$ cat config.mk
export PLATFORM = asap7
export DESIGN_NAME = alu_rr_sequencer
export DESIGN_NICKNAME = d
export VERILOG_FILES = /design/src/rtl/alu_pkg.sv /design/src/rtl/alu_core.sv /design/src/rtl/alu_rr_sequencer.sv
export SDC_FILE = /design/constraint.sdc
export NUM_CORES = 1
export LEC_CHECK = 0
export ABC_AREA = 1
export BUFFER_PORTS_ARGS = -buffer_cell BUFx4_ASAP7_75t_R
export CORE_MARGIN = 0.75
export CORE_UTILIZATION = 55
export CORNER = TC
export CTS_BUF_LIST = BUFx2_ASAP7_75t_R BUFx4_ASAP7_75t_R BUFx8_ASAP7_75t_R
export CTS_CLUSTER_SIZE = 16
export DETAILED_ROUTE_END_ITERATION = 10
export PLACE_DENSITY_LB_ADDON = 0.1
export SLEW_MARGIN = 20
export SYNTH_ARGS = -nofsm -noshare
export SYNTH_HDL_FRONTEND = slang
export SYNTH_SLANG_ARGS = --single-unit
$ cat constraint.sdc
# times in ps, capacitances in fF
create_clock -name clk -period 3860 [get_ports clk]
set_input_delay 772 -clock clk [delete_from_list [all_inputs] [get_ports clk]]
set_output_delay 772 -clock clk [all_outputs]
set_load 5 [all_outputs]
$ cat src/rtl/alu_pkg.sv
// Shared definitions for the round-robin ALU sequencer and its combinational core.
package alu_pkg;

    localparam logic [3:0] OP_MOD  = 4'h0;
    localparam logic [3:0] OP_ADD  = 4'h1;
    localparam logic [3:0] OP_SUB  = 4'h2;
    localparam logic [3:0] OP_MUL  = 4'h3;
    localparam logic [3:0] OP_DIV  = 4'h4;
    localparam logic [3:0] OP_INC  = 4'h5;
    localparam logic [3:0] OP_DEC  = 4'h6;
    localparam logic [3:0] OP_SHR  = 4'h7;
    localparam logic [3:0] OP_AND  = 4'h8;
    localparam logic [3:0] OP_OR   = 4'h9;
    localparam logic [3:0] OP_SHL  = 4'hA;
    localparam logic [3:0] OP_XOR  = 4'hB;
    localparam logic [3:0] OP_XNOR = 4'hC;
    localparam logic [3:0] OP_NAND = 4'hD;
    localparam logic [3:0] OP_NOR  = 4'hE;
    localparam logic [3:0] OP_NOT  = 4'hF;

    localparam logic [15:0] DIV0_RESULT = 16'hFFFF;

    typedef enum logic [1:0] {
        ST_IDLE = 2'd0,
        ST_EXEC = 2'd1,
        ST_RESP = 2'd2
    } state_t;

endpackage

$ cat src/rtl/alu_core.sv
// Purely combinational ALU: unsigned operands, every result zero-extended to RW.
module alu_core
    import alu_pkg::*;
#(
    parameter int DW = 8,
    parameter int RW = 16
) (
    input  logic [DW-1:0] a,
    input  logic [DW-1:0] b,
    input  logic [3:0]    op,
    output logic [RW-1:0] y,
    output logic          div0
);

    logic [RW-1:0] ax;
    logic [RW-1:0] bx;
    logic          b_zero;
    logic [DW-1:0] bw;

    assign ax     = RW'(a);
    assign bx     = RW'(b);
    assign b_zero = (b == '0);

    always_comb begin
        y    = '0;
        div0 = 1'b0;
        bw   = '0;
        case (op)
            OP_MOD: begin
                // Guarded so a zero divisor never lets X reach the result.
                if (b_zero) begin
                    y    = RW'(DIV0_RESULT);
                    div0 = 1'b1;
                end else begin
                    y = RW'(a % b);
                end
            end
            OP_ADD: y = ax + bx;
            OP_SUB: y = ax - bx;
            OP_MUL: y = ax * bx;
            OP_DIV: begin
                if (b_zero) begin
                    y    = RW'(DIV0_RESULT);
                    div0 = 1'b1;
                end else begin
                    y = RW'(a / b);
                end
            end
            OP_INC: y = ax + RW'(1);
            OP_DEC: y = ax - RW'(1);
            OP_SHR: y = ax >> 1;
            OP_AND: y = ax & bx;
            OP_OR:  y = ax | bx;
            OP_SHL: y = ax << 1;
            OP_XOR: y = ax ^ bx;
            // Inverting ops are formed on DW bits so the upper half stays zero.
            OP_XNOR: begin
                bw = ~(a ^ b);
                y  = RW'(bw);
            end
            OP_NAND: begin
                bw = ~(a & b);
                y  = RW'(bw);
            end
            OP_NOR: begin
                bw = ~(a | b);
                y  = RW'(bw);
            end
            OP_NOT: begin
                bw = ~a;
                y  = RW'(bw);
            end
            default: y = '0;
        endcase
    end

endmodule

$ cat src/rtl/alu_rr_sequencer.sv
// Two-requester round-robin front end sharing one alu_core; one op in flight,
// grant in IDLE, compute in EXEC, hold the tagged result in RESP until accepted.
module alu_rr_sequencer
    import alu_pkg::*;
#(
    parameter int DW = 8,
    parameter int RW = 16
) (
    input  logic          clk,
    input  logic          rst,
    input  logic          en,
    input  logic [1:0]    req_valid,
    input  logic [DW-1:0] req_a0,
    input  logic [DW-1:0] req_b0,
    input  logic [3:0]    req_op0,
    input  logic [DW-1:0] req_a1,
    input  logic [DW-1:0] req_b1,
    input  logic [3:0]    req_op1,
    output logic [1:0]    req_ready,
    output logic          rsp_valid,
    input  logic          rsp_ready,
    output logic [RW-1:0] rsp_data,
    output logic          rsp_id,
    output logic          rsp_err,
    output logic          busy
);

    state_t        state_reg, state_next;
    logic          last_id_reg, last_id_next;
    logic [DW-1:0] a_reg, a_next;
    logic [DW-1:0] b_reg, b_next;
    logic [3:0]    op_reg, op_next;
    logic          id_reg, id_next;
    logic          rsp_valid_reg, rsp_valid_next;
    logic [RW-1:0] rsp_data_reg, rsp_data_next;
    logic          rsp_id_reg, rsp_id_next;
    logic          rsp_err_reg, rsp_err_next;

    logic [RW-1:0] alu_y;
    logic          alu_div0;
    logic          grant_en;
    logic          grant_id;
    logic          any_grant;

    alu_core #(
        .DW (DW),
        .RW (RW)
    ) u_alu_core (
        .a    (a_reg),
        .b    (b_reg),
        .op   (op_reg),
        .y    (alu_y),
        .div0 (alu_div0)
    );

    assign grant_en = (state_reg == ST_IDLE) && en;

    // On contention the requester that did not win last time is preferred.
    always_comb begin
        grant_id = 1'b0;
        case (req_valid)
            2'b01:   grant_id = 1'b0;
            2'b10:   grant_id = 1'b1;
            2'b11:   grant_id = ~last_id_reg;
            default: grant_id = 1'b0;
        endcase
    end

    generate
        for (genvar gi = 0; gi < 2; gi++) begin : g_ready
            assign req_ready[gi] = grant_en && req_valid[gi] && (grant_id == 1'(gi));
        end
    endgenerate

    assign any_grant = |req_ready;

    always_comb begin
        state_next     = state_reg;
        last_id_next   = last_id_reg;
        a_next         = a_reg;
        b_next         = b_reg;
        op_next        = op_reg;
        id_next        = id_reg;
        rsp_valid_next = rsp_valid_reg;
        rsp_data_next  = rsp_data_reg;
        rsp_id_next    = rsp_id_reg;
        rsp_err_next   = rsp_err_reg;
        case (state_reg)
            ST_IDLE: begin
                if (any_grant) begin
                    a_next       = grant_id ? req_a1  : req_a0;
                    b_next       = grant_id ? req_b1  : req_b0;
                    op_next      = grant_id ? req_op1 : req_op0;
                    id_next      = grant_id;
                    last_id_next = grant_id;
                    state_next   = ST_EXEC;
                end
            end
            ST_EXEC: begin
                rsp_data_next  = alu_y;
                rsp_err_next   = alu_div0;
                rsp_id_next    = id_reg;
                rsp_valid_next = 1'b1;
                state_next     = ST_RESP;
            end
            ST_RESP: begin
                // Returning to IDLE here means the next grant is at least one cycle later.
                if (rsp_ready) begin
                    rsp_valid_next = 1'b0;
                    state_next     = ST_IDLE;
                end
            end
            default: begin
                rsp_valid_next = 1'b0;
                state_next     = ST_IDLE;
            end
        endcase
    end

    always_ff @(posedge clk) begin
        if (rst) begin
            state_reg     <= ST_IDLE;
            last_id_reg   <= 1'b1;
            a_reg         <= '0;
            b_reg         <= '0;
            op_reg        <= '0;
            id_reg        <= 1'b0;
            rsp_valid_reg <= 1'b0;
            rsp_data_reg  <= '0;
            rsp_id_reg    <= 1'b0;
            rsp_err_reg   <= 1'b0;
        end else begin
            state_reg     <= state_next;
            last_id_reg   <= last_id_next;
            a_reg         <= a_next;
            b_reg         <= b_next;
            op_reg        <= op_next;
            id_reg        <= id_next;
            rsp_valid_reg <= rsp_valid_next;
            rsp_data_reg  <= rsp_data_next;
            rsp_id_reg    <= rsp_id_next;
            rsp_err_reg   <= rsp_err_next;
        end
    end

    assign rsp_valid = rsp_valid_reg;
    assign rsp_data  = rsp_data_reg;
    assign rsp_id    = rsp_id_reg;
    assign rsp_err   = rsp_err_reg;
    assign busy      = (state_reg != ST_IDLE);

endmodule

After elaboration in Yosys (flattened, before gate mapping)

Index checks and enable logic that the tools add are counted.

Multipliers: 1
Muxes and demuxes: 14
Div/mod/pow operators: 2
Reductions and logical operators: 14
Equal/unequal tests: 21
Add/sub/neg operators: 4
Bitwise operators: 13

Operators by type and width:

| kind                  | number |
|---|---|
| $pmux W16 S16         | 1 |
| $eq A4 B4 Y1 const B  | 8 |
| $mux W16              | 2 |
| $not A8 Y8            | 4 |
| $and A8 B8 Y8         | 2 |
| $div A8 B8 Y16        | 1 |
| $eq A4 B3 Y1 const B  | 4 |
| $mod A8 B8 Y16        | 1 |
| $mul A8 B8 Y16        | 1 |
| $mux W8               | 2 |
| $or A8 B8 Y8          | 2 |
| $xor A8 B8 Y8         | 2 |
| $add A8 B1 Y9 const B | 1 |
| $add A8 B8 Y9         | 1 |
| $sub A8 B1 Y9 const B | 1 |
| $sub A8 B8 Y9         | 1 |
| $eq A4 B2 Y1 const B  | 2 |
| $logic_not A8 Y1      | 1 |
| $eq A2 B2 Y1 const B  | 3 |
| $pmux W2 S3           | 1 |
| $reduce_and A2 Y1     | 3 |
| $logic_and A1 B1 Y1   | 5 |
| $eq A4 B1 Y1 const B  | 1 |
| $logic_not A4 Y1      | 1 |
| 11 further kinds      | 18 |

Logic and storage cells: 79
Bits of input ports: 46
Bits in registers: 43
Output and inout bits: 22

Longest topological paths before layout

Gate-level depths: netlist of the first run.

Depth after elaboration: 7
Gate-level depth with buffers: 53
Gate-level depth less buffers: 50

Cells and area by module

Synthesis of the first run repeated with hierarchy kept, for this count alone.

Cells, all modules: 1,284
Area total of the unflattened synthesis: 134.982 um^2

By module, submodules not included:

| module           | times used | area an instance (um^2) | sequential area each (um^2) | cells each |
|---|---|---|---|---|
| alu_core         | 1          | 100.077                 | 0.000                       | 1,003 |
| alu_rr_sequencer | 1          | 34.905                  | 12.539                      | 281 |

Worst setup path before layout of the first run

OpenSTA, ideal clock, no wires.

Path kind: in2out
From: input port req_valid[0]
To: output port req_ready[0]
Arrival time: 893.4 ps
Path slack: 2,194.6 ps
Buffers on the path: 1
Stages on the path: 5
Cells stage by stage: INVx1 -> OA21x2 -> INVx1 -> BUFx2 -> AND3x1

Cells in the longest elaborated chain, start to end: 4

RTL lines:

| element                 | RTL line               | RTL |
|---|---|---|
| from (decl)             | alu_rr_sequencer.sv:12 | `input logic [1:0] req_valid,` |
| $eq A2 B2 Y1            | alu_rr_sequencer.sv:61 | `case (req_valid)` |
| $pmux W1 S2             | alu_rr_sequencer.sv:61 |  |
| $not A1 Y1              | alu_rr_sequencer.sv:71 | `assign req_ready[gi] = grant_en && req_valid[gi] && (grant_id == 1'(gi));` |
| $logic_and A1 B1 Y1 (*) | alu_rr_sequencer.sv:71 |  |
| to (decl)               | alu_rr_sequencer.sv:19 | `output logic [1:0] req_ready,` |

Mark *: on every way between the ends. The rest lies on a longest branch, timed or not.

Worst setup path in the final report of the first run

Ends and elaborated chain as after synthesis.

==> implementation parameters, run 1 <==
Parameter                              Value

STA
  Clock skew after layout ... between 4 and 5 ps
  Portion of the clock cycle consumed by the worst path in the final layout ... ~46%
  Maximum clock frequency ... about 560 MHz
  Final Max Tran Viols ... 0
  Setup_tns ... 0 ps
  RSZ-0062 raised after global routing ... false
  Hold Violations, Final ... 0
  Remaining max-slew budget at the tightest pin ... 32.8%
  Setup violation total in the final timing report ... 0
  Setup slack after layout ... 2089 ps
  Final worst path period need ... 1771 ps
  Slew of the pin with the lowest slew margin ... between 200 and 250 ps

Yosys
  Net Count, Synth ... 1335
  Post-Syn Instances ... around 1200
  Post-synthesis instance area ... approximately 130 sq um
  Sequential fraction of the synthesis area ... under 10%
  Most used standard cells in the synthesized netlist ... INVx1_ASAP7_75t_R, NOR2x1_ASAP7_75t_R, NAND2x1_ASAP7_75t_R, AOI21x1_ASAP7_75t_R, OAI21x1_ASAP7_75t_R
  Post-synth top area cell ... NOR2x1_ASAP7_75t_R
  Number of warnings reported in the yosys synthesis log ... 1
  Most repeated cell in the gate-level netlist after synthesis ... INVx1_ASAP7_75t_R
  Top FF cell, synth ... DFFHQNx1_ASAP7_75t_R
  Proportion of netlist area held by the largest area contributor ... between 10% and 20%
  Synthesized flop and latch total ... 43
  Asr flop ratio synth ... 0%
  Main area contributors after synthesis ... NOR2x1_ASAP7_75t_R, DFFHQNx1_ASAP7_75t_R, FAx1_ASAP7_75t_R, NAND2x1_ASAP7_75t_R, AOI21x1_ASAP7_75t_R
  Mapped Avg Cell Area ... approximately 0.10 sq um
  Cell variety after synth ... 43

Outcome
  Status ... completed

Floorplan
  I/O pin total ... 68
  Die W ... ~17 um
  Die ar. ... 284 sq um
  Initial core utilization ... between 50% and 60%
  Chip Height ... 16.8 um
  Standard-cell rows ... 56
  Core Box Area ... 231 sq um

Placed design
  Routability congestion estimate from global placement ... roughly 0.62
  Buffers on Ports ... between 60 and 70
  Half-perimeter wire length of the detailed placement result ... between 2000 and 2500 um
  Worst-case setup slack after placement ... 2085 ps

Finish
  Area added between synthesis and finish ... 5.46%
  Number of nets in the layout ... 1360
  Number of diodes added for antenna fixing ... 0
  Utilization after layout ... about three fifths
  Flip-flop count of the largest register after layout ... 16
  Share of layout cells above drive strength 1 ... between 20% and 30%

Clocking
  Number of buffers added for setup after CTS ... 0
  Number of clock sinks ... 43
  H-tree depth reported by CTS ... 2
  Number of hold buffers added after cts ... 0
  CTS Buf Count ... 5
  Clock insertion delay at the later pin of the skew report ... between 60 and 70 ps
  Maximum number of buffers from clock root to sink ... 2
  Clock tree from TritonCTS ... built
  Number of gates resized after CTS ... 0
  Cell at the root of the clock tree ... BUFx4_ASAP7_75t_R
  Clock transition at the register clock pins on the worst setup and hold paths after CTS ... between 20 and 30 ps

Routing
  Pre-antenna DRT Iters ... 4
  Iter 0 DRT Violations ... approximately 190
  Number of remaining DRC errors ... 0
  Avg Vias per Cell ... 7.51
  Routed wirelength normalized by instance count ... between 2 and 2.5 um
  Vias after detailed routing ... 10300
  Remaining antenna violation count after routing ... 0
  Routed WL ... 3010 um

Setup path
  Beginning of the worst register-to-register path ... b_reg[7]
  Classification of the worst setup path ... in2out
  Startpoint of the most critical setup path ... req_valid[0]
  Crit path launch type ... primary input
  Endpoint required time on the critical path ... roughly 3100 ps
  Crit path arrival time ... ~1000 ps
  R2R Path End ... rsp_data[2]
  Worst setup slack for register-to-register paths ... approximately 2300 ps
  Capture point of the critical path ... req_ready[0]
  CP max FO ... 22
  Crit path capture type ... output port
  Depth of the worst register-to-register path ... between 40 and 50

Global route
  Total congestion overflow after global routing ... 0
  First-pass GRT wire length ... ~4800 um
  Largest net degree at the start of global routing ... 30
  GRT Resource Usage Total ... a little over an eighth
  Vias in the first global route ... between 9000 and 10000

Power and ir drop
  Leakage dissipation ... 117 nW
  Total power density per cell area ... approximately 1800 nW/um^2
  Maximum resistive drop on vdd ... about 0.0012 V

Job
  Max Cap Violations ... 0

Hold path
  Type of the worst min-delay path ... reg2reg
## worst min path at each step
stage / start / end / slack, ps / depth (start not counted)
global route: rsp_data[10] / rsp_data[10] / 64 / 1
floorplan: rsp_data[10] / rsp_data[10] / 59 / 1
finish: rsp_data[14] / rsp_data[14] / 61 / 1
global placement: rsp_data[10] / rsp_data[10] / 62 / 1
detailed placement: rsp_data[10] / rsp_data[10] / 61 / 1
CTS: rsp_data[10] / rsp_data[10] / 62 / 1
## layout make-up
class	count	area [sq um]
inverters	203	9.03
clock buffers	5	0.510
well taps	112	3.27
flip-flops and latches	43	12.5
fillers	1408	94.5
clock inverters	3	0.481
repair buffers	76	7.63
multi-input cells	933	103
## cells by family (layout without fill, tap and decap cells)
| kind of cell | after synthesis | count (layout) | synth area share [%] |
|---|---|---|---|
| buf+inv | 261 | 287 | 10.7 |
| flops | 43 | 43 | 9.69 |
| fa+ha+maj | 53 | 53 | 8.30 |
| compound gates | 355 | 355 | 30.3 |
| xor+xnor | 55 | 55 | 6.83 |
| simple gates | 470 | 470 | 34.2 |
## per-layer routing
layer | vias up | GRT usage (%) | wire length (um)
M4 | 60 | 3.34 | 408
M2 | 5605 | 33.9 | 1160
M1 | 3918 | - | -
M3 | 735 | 25.1 | 1410
M7 | - | 0 | 0
M5 | 7 | 1.28 | 36
M6 | 0 | 0 | 2
## where the power goes
group,internal (W),leakage (nW),switching [W]
logic,0.0000777,107,0.000142
clock network,0.00000279,0.918,0.00000522
registers,0.0000152,9.64,0.00000273
total,0.0000956,117,0.000150
## critical path, stage by stage
cell and delay [ps]:
BUFx4_ASAP7_75t_R 21, INVx1_ASAP7_75t_R 8, OA21x2_ASAP7_75t_R 46, INVx1_ASAP7_75t_R 77
AND3x1_ASAP7_75t_R 44, BUFx4_ASAP7_75t_R 30
## cell usage in the layout (no fill, tap or decap), types with 4 or more instances in the layout
cell type,n
OR5x1_ASAP7_75t_R,4
BUFx3_ASAP7_75t_R,9
NAND2x1_ASAP7_75t_R,120
NOR2x1_ASAP7_75t_R,172
OAI21x1_ASAP7_75t_R,81
AOI22x1_ASAP7_75t_R,6
FAx1_ASAP7_75t_R,52
BUFx4_ASAP7_75t_R,72
INVx1_ASAP7_75t_R,195
DFFHQNx1_ASAP7_75t_R,43
OR3x1_ASAP7_75t_R,17
INVx2_ASAP7_75t_R,6
OA21x2_ASAP7_75t_R,71
AO32x1_ASAP7_75t_R,8
NOR3x1_ASAP7_75t_R,8
NAND3x1_ASAP7_75t_R,13
OA211x2_ASAP7_75t_R,8
XNOR2x2_ASAP7_75t_R,6
NOR2x2_ASAP7_75t_R,5
AO21x1_ASAP7_75t_R,77
AOI21x1_ASAP7_75t_R,85
NAND2x2_ASAP7_75t_R,10
AOI221x1_ASAP7_75t_R,4
AOI211x1_ASAP7_75t_R,6
AND2x2_ASAP7_75t_R,80
XOR2x2_ASAP7_75t_R,48
AND5x1_ASAP7_75t_R,10
AND3x1_ASAP7_75t_R,21
## stage by stage
step	instances	power (W)	hold WS [ps]	instance area, sq um
after floorplan	1237	0.000223	58.7	129
after global placement	1367	0.000238	61.5	136
after detailed placement	1367	0.000240	61.4	136
after CTS	1375	0.000247	61.6	137
after global routing	1375	0.000259	63.7	137
final	1375	0.000246	61.3	137
Note: power is estimated with default switching activity, not from simulation.
==> run 2, diff against run 1 <==
ABC_AREA = 0   (was 1)
clock period = 1460 ps   (was 3860 ps; I/O delays follow)
==> run 2 against run 1 <==
Effect of this change:
- area after synthesis is 9.5% lower
- core utilization is 0.29 points higher
- sequential power grew to 2.5 times the previous value
- power is 23% higher
- sequential cell count stayed put
- first-iteration DRC count is 21% higher
- via count is 6.1% lower
- hold slack worse by 3.3 ps
- wire length is 4.9% lower
- worst setup slack worse by 2000 ps
- cell count is 14% lower
- register-to-register slack worse by 2200 ps
- largest cell class unchanged
- largest power group unchanged
==> implementation parameters, run 2 <==
Parameter                              Value

Setup path
  R2R Path End ... rsp_data[0]
  Endpoint required time on the critical path ... 1509 ps
  Cell family contributing the most delay on the critical path ... compound AO/OA/AOI/OAI gates
  Crit path launch type ... register
  CP max FO ... 11
  Crit path arrival time ... approximately 1400 ps
  Worst setup slack for register-to-register paths ... approximately 70 ps
  Beginning of the worst register-to-register path ... b_reg[5]
  Depth of the worst register-to-register path ... slightly above 40
  Stage delay of the slowest cell on the critical path ... about 96 ps
  Critical path buffers and inverters ... 4
  Critical-path top delay cell ... DFFHQNx1_ASAP7_75t_R
  Crit path capture type ... register
  Classification of the worst setup path ... reg2reg

Placed design
  Half-perimeter wire length of the detailed placement result ... roughly 2200 um
  Buffers on Ports ... 67
  Routability congestion estimate from global placement ... roughly 0.63

Clocking
  Cell at the root of the clock tree ... BUFx4_ASAP7_75t_R
  CTS Buf Count ... 5
  Clock transition at the register clock pins on the worst setup and hold paths after CTS ... about 28 ps
  H-tree depth reported by CTS ... 2
  Number of clock sinks ... between 40 and 50
  Number of buffers added for setup after CTS ... 0
  Clock tree from TritonCTS ... built
  Number of hold buffers added after cts ... 0
  Number of gates resized after CTS ... 0
  Clock insertion delay at the later pin of the skew report ... roughly 60 ps
  Maximum number of buffers from clock root to sink ... 2

STA
  Clock skew after layout ... about 3.6 ps
  Setup violation total in the final timing report ... 0
  Remaining max-slew budget at the tightest pin ... roughly two fifths
  Maximum clock frequency ... between 700 and 800 MHz
  Final Max Tran Viols ... 0
  Setup_tns ... 0 ps
  Hold Violations, Final ... 0
  Portion of the clock cycle consumed by the worst path in the final layout ... between 90% and 100%
  Final worst path period need ... approximately 1400 ps
  Slew of the pin with the lowest slew margin ... between 150 and 200 ps
  RSZ-0062 raised after global routing ... false

Hold path
  Hold Startpoint ... rsp_data[8]
  Endpoint of the worst hold-timing path ... rsp_data[8]
  Number of stages on the worst hold path ... 1
  Type of the worst min-delay path ... reg2reg

Finish
  Utilization after layout ... 59.4%
  Number of nets in the layout ... approximately 1200
  Reg area ... 12.5 sq um
  Flip-flop count of the largest register after layout ... 16
  Leading cell type in the layout, fill and taps excluded ... INVx1_ASAP7_75t_R
  Number of filler cells placed in the layout ... 1196
  Area added between synthesis and finish ... 5.75%
  Leading cell types in the layout, fill and taps excluded ... INVx1_ASAP7_75t_R, AND2x2_ASAP7_75t_R, NOR2x1_ASAP7_75t_R
  Share of layout cells above drive strength 1 ... 37.5%
  Number of diodes added for antenna fixing ... 0
  Area of combinational cells with multiple inputs ... approximately 90 sq um

Routing
  Routed wirelength normalized by instance count ... around 2.4 um
  Routed WL ... approximately 2900 um
  Avg Vias per Cell ... about 8.2
  Number of remaining DRC errors ... 0
  Remaining antenna violation count after routing ... 0
  Pre-antenna DRT Iters ... 4
  Iter 0 DRT Violations ... 232
  Vias after detailed routing ... between 9000 and 10000

Yosys
  Asr flop ratio synth ... 0%
  Most used standard cells in the synthesized netlist ... INVx1_ASAP7_75t_R, AND2x2_ASAP7_75t_R, NOR2x1_ASAP7_75t_R, BUFx2_ASAP7_75t_R, AO21x1_ASAP7_75t_R
  Proportion of netlist area held by the largest area contributor ... approximately 11%
  Synthesized flop and latch total ... 43
  Sequential fraction of the synthesis area ... a little over a tenth
  Top FF cell, synth ... DFFHQNx1_ASAP7_75t_R
  Cell variety after synth ... 47
  Main area contributors after synthesis ... DFFHQNx1_ASAP7_75t_R, FAx1_ASAP7_75t_R, XNOR2x2_ASAP7_75t_R, AND2x2_ASAP7_75t_R, NOR2x1_ASAP7_75t_R
  Mapped Avg Cell Area ... approximately 0.11 sq um
  Number of warnings reported in the yosys synthesis log ... 1
  Post-synth top area cell ... DFFHQNx1_ASAP7_75t_R
  Post-synthesis instance area ... 117 sq um
  Most repeated cell in the gate-level netlist after synthesis ... INVx1_ASAP7_75t_R
  Net Count, Synth ... 1154
  Post-Syn Instances ... about 1100

Job
  Max Cap Violations ... 0

Global route
  GRT Resource Usage Total ... a little over an eighth
  Vias in the first global route ... between 8000 and 9000
  First-pass GRT wire length ... 4470 um
  Total congestion overflow after global routing ... 0
  Largest net degree at the start of global routing ... 33

Power and ir drop
  Maximum resistive drop on vdd ... between 0.001 and 0.0015 V
  Leakage dissipation ... between 100 and 150 nW
  Total power density per cell area ... 2450 nW/um^2

Outcome
  Status ... completed

Floorplan
  Chip Height ... about 16 um
  Core Box Area ... 209 sq um
  Initial core utilization ... 56.1%
  Standard-cell rows ... 53
  I/O pin total ... between 60 and 70
  Die ar. ... ~260 sq um
  Die W ... 16.1 um
## run 2: changes by cell type in the layout (fill, tap and decap cells not counted), moves of 28 or more
cell,previous run,this run
AO221x1_ASAP7_75t_R,2,30
AOI21x1_ASAP7_75t_R,85,14
INVx1_ASAP7_75t_R,195,141
NAND2x1_ASAP7_75t_R,120,56
NOR2x1_ASAP7_75t_R,172,76
OA211x2_ASAP7_75t_R,8,46
OA21x2_ASAP7_75t_R,71,33
OAI21x1_ASAP7_75t_R,81,12
OR3x1_ASAP7_75t_R,17,52
XNOR2x2_ASAP7_75t_R,6,57
XOR2x2_ASAP7_75t_R,48,17
## run 2: stage by stage
stage	hold slack, ps	std cells	cell area (sq um)	setup WS [ps]	power [W]
final	58.0	1182	124	68.4	0.000303
after global routing	60.6	1182	124	24.6	0.000314
after CTS	58.8	1182	124	78.5	0.000302
after detailed placement	58.9	1174	123	78.3	0.000283
after global placement	58.4	1174	123	95.5	0.000282
after floorplan	56.3	1056	117	172	0.000259
## run 2: cell type report
class | instances | share of cell area (%)
clock buffers | 5 | 0.412
clock inverters | 3 | 0.188
inverters | 142 | 5.03
multi-input cells | 795 | 74.8
flip-flops and latches | 43 | 10.1
well taps | 106 | 2.50
repair buffers | 88 | 7.00
## run 2: how the worst max path moves through the flow
stage | to | startpoint | depth (start not counted) | slack (ps)
after floorplan | rsp_data[0] | b_reg[4] | 43 | 172
after global placement | rsp_data[0] | b_reg[5] | 41 | 96
after detailed placement | rsp_data[0] | b_reg[5] | 41 | 78
after CTS | rsp_data[0] | b_reg[5] | 41 | 78
after global routing | rsp_data[0] | b_reg[5] | 41 | 25
final | rsp_data[0] | b_reg[5] | 41 | 68
## run 2: kinds of logic (layout without fill, tap and decap cells)
family	after synthesis	after routing	synth area share, %
AO/OA/AOI/OAI	260	260	26.9
XOR/XNOR	80	80	11.0
adder cells (fa/ha/maj)	76	76	11.7
buffers and inverters	218	238	10.2
flip-flops	43	43	10.7
AND/OR/NAND/NOR	379	379	29.4
## run 2: layer usage
layer	GRT usage (%)	wire, um
M7	0	0
M6	0	0
M5	1.21	32
M4	3.13	363
M3	26.5	1370
M2	33.7	1100
## run 2: where the power goes
group	switching [W]	internal [W]
clock network	0.0000126	0.00000713
logic	0.000130	0.000109
registers	0.00000542	0.0000396
total	0.000148	0.000155
==> run 3, diff against run 2 <==
CORE_ASPECT_RATIO = 1.2   (was not set)
==> run 3 against run 2 <==
Effect of this change:
- register-to-register slack gained 7 ps
- die area is essentially flat
- worst setup slack gained 6.7 ps
- clock power grew 5%
- largest cell class unchanged
==> implementation parameters, run 3 (synthesis gave the netlist of run 2 again) <==
Parameter                              Value

Floorplan
  Core Box Area ... roughly 210 sq um
  Standard-cell rows ... just under 60
  I/O pin total ... 68
  Chip Height ... between 15 and 20 um
  Die W ... between 10 and 15 um
  Initial core utilization ... a little under three fifths
  Die ar. ... 259 sq um

Finish
  Leading cell types in the layout, fill and taps excluded ... INVx1_ASAP7_75t_R, AND2x2_ASAP7_75t_R, NOR2x1_ASAP7_75t_R
  Reg area ... 12.5 sq um
  Share of layout cells above drive strength 1 ... 37.5%
  Number of filler cells placed in the layout ... around 1200
  Number of nets in the layout ... 1174
  Number of diodes added for antenna fixing ... 0
  Flip-flop count of the largest register after layout ... 16
  Area added between synthesis and finish ... 6.29%
  Area of combinational cells with multiple inputs ... 92.6 sq um
  Leading cell type in the layout, fill and taps excluded ... INVx1_ASAP7_75t_R

Global route
  Vias in the first global route ... around 9000
  First-pass GRT wire length ... 4580 um
  Largest net degree at the start of global routing ... 34
  GRT Resource Usage Total ... a little over an eighth
  Total congestion overflow after global routing ... 0

STA
  Setup violation total in the final timing report ... 0
  Remaining max-slew budget at the tightest pin ... a little under two fifths
  Setup_tns ... 0 ps
  Maximum clock frequency ... between 700 and 800 MHz
  Portion of the clock cycle consumed by the worst path in the final layout ... 94.9%
  Hold slack ... 58.3 ps
  RSZ-0062 raised after global routing ... false
  Final worst path period need ... between 1000 and 1500 ps
  Final Max Tran Viols ... 0
  Hold Violations, Final ... 0
  Slew of the pin with the lowest slew margin ... roughly 200 ps
  Clock skew after layout ... just over 5 ps

Power and ir drop
  Switch share ... 48.5%
  Comb pwr share ... between 70% and 80%
  Total power density per cell area ... approximately 2400 nW/um^2
  Power spent charging and discharging nets ... 0.000147 W
  Internal power consumption ... about 0.00016 W
  Maximum resistive drop on vdd ... between 0.001 and 0.0015 V
  Leakage dissipation ... approximately 110 nW
  Proportion of power drawn by the clock network ... under 10%
  Share of power burned in registers ... between 10 and 15%

Clocking
  Clock insertion delay at the later pin of the skew report ... about 62 ps
  CTS Buf Count ... 5
  Number of buffers added for setup after CTS ... 0
  Number of hold buffers added after cts ... 0
  Maximum number of buffers from clock root to sink ... 2
  Number of clock sinks ... between 40 and 50
  Clock transition at the register clock pins on the worst setup and hold paths after CTS ... a little over 30 ps
  Number of gates resized after CTS ... 0
  H-tree depth reported by CTS ... 2
  Cell at the root of the clock tree ... BUFx4_ASAP7_75t_R
  Clock tree from TritonCTS ... built

Routing
  Routed wirelength normalized by instance count ... 2.44 um
  M3 WL post-DR ... about 1500 um
  Remaining antenna violation count after routing ... 0
  Number of remaining DRC errors ... 0
  Vias after detailed routing ... 9669
  Routed length on M2 ... roughly 930 um
  Pre-antenna DRT Iters ... 4
  Routed WL ... between 2000 and 3000 um
  Iter 0 DRT Violations ... approximately 200
  M4 wirelength from detailed routing ... 378 um
  Avg Vias per Cell ... ~8

Setup path
  Depth of the worst register-to-register path ... 42
  Critical path buffers and inverters ... 6
  Cell family contributing the most delay on the critical path ... compound AO/OA/AOI/OAI gates
  R2R Path End ... rsp_data[0]
  Stages on worst setup path ... between 40 and 50
  Classification of the worst setup path ... reg2reg
  Stage delay of the slowest cell on the critical path ... 60 ps
  Startpoint of the most critical setup path ... b_reg[4]
  CP max FO ... 12
  Crit path launch type ... register
  Crit path arrival time ... 1434 ps
  Capture point of the critical path ... rsp_data[0]
  Critical-path top delay cell ... OR5x1_ASAP7_75t_R
  Beginning of the worst register-to-register path ... b_reg[4]
  Crit path capture type ... register
  Endpoint required time on the critical path ... 1509 ps
  Worst setup slack for register-to-register paths ... 75 ps

Outcome
  Status ... completed

Hold path
  Type of the worst min-delay path ... reg2reg

Placed design
  Routability congestion estimate from global placement ... around 0.61
  Buffers on Ports ... between 60 and 70
  Half-perimeter wire length of the detailed placement result ... between 2000 and 2500 um

Job
  Max Cap Violations ... 0
[run 3: worst min path at each step]
stage | startpoint | endpoint | slack [ps] | cells after the start
global route | rsp_data[8] | rsp_data[8] | 61 | 1
CTS | rsp_data[12] | rsp_data[12] | 59 | 1
global placement | rsp_data[12] | rsp_data[12] | 58 | 1
detailed placement | rsp_data[12] | rsp_data[12] | 58 | 1
floorplan | rsp_data[12] | rsp_data[12] | 56 | 1
finish | rsp_data[12] | rsp_data[12] | 58 | 1
[run 3: worst reg2reg max path, delay by kind of cell (launching register included)]
family / cells / stage delay, ps
buffers and inverters: 6 / 130
and+or+nand+nor: 12 / 331
xor gates and xnor gates: 4 / 133
DFF: 1 / 59
AOI/OAI and AO/OA: 14 / 494
adders and majority gates: 6 / 227
[run 3: per-layer routing]
layer,global-route usage [%],vias to the layer above,share of wire [%]
M1,-,3550,-
M4,2.92,88,13
M3,31.4,799,52
M7,0,-,0
M5,2.10,0,2.6
M6,0,0,0
M2,29.6,5232,32
[run 3: stage by stage]
stage          utilization [%]  cell area (sq um)  cells  total power, W  setup WS (ps)
2_1_floorplan                -                117   1056        0.000259            172
3_3_place_gp              59.4                124   1185        0.000281            108
3_5_place_dp              59.4                124   1185        0.000282           87.5
4_1_cts                   59.9                125   1193        0.000301           85.5
5_1_grt                   59.9                125   1193        0.000313           37.2
6_report                  59.9                125   1193        0.000302           75.1
[run 3: layout make-up]
cell class                 instances  share of cell area (%)
multi-input combinational        795                    74.4
sequential                        43                    10.1
timing repair buffer              89                    7.04
inverter                         142                    5.00
tap                              116                    2.72
clock buffer                       5                   0.410
clock inverter                     3                   0.386
[run 3: power by group through the flow]
stage               sequential, W  clock [W]  combinational (W)
global route            0.0000446  0.0000221           0.000247
global placement        0.0000458          0           0.000235
floorplan               0.0000437          0           0.000215
finish                  0.0000444  0.0000208           0.000237
CTS                     0.0000443  0.0000210           0.000236
detailed placement      0.0000458          0           0.000236
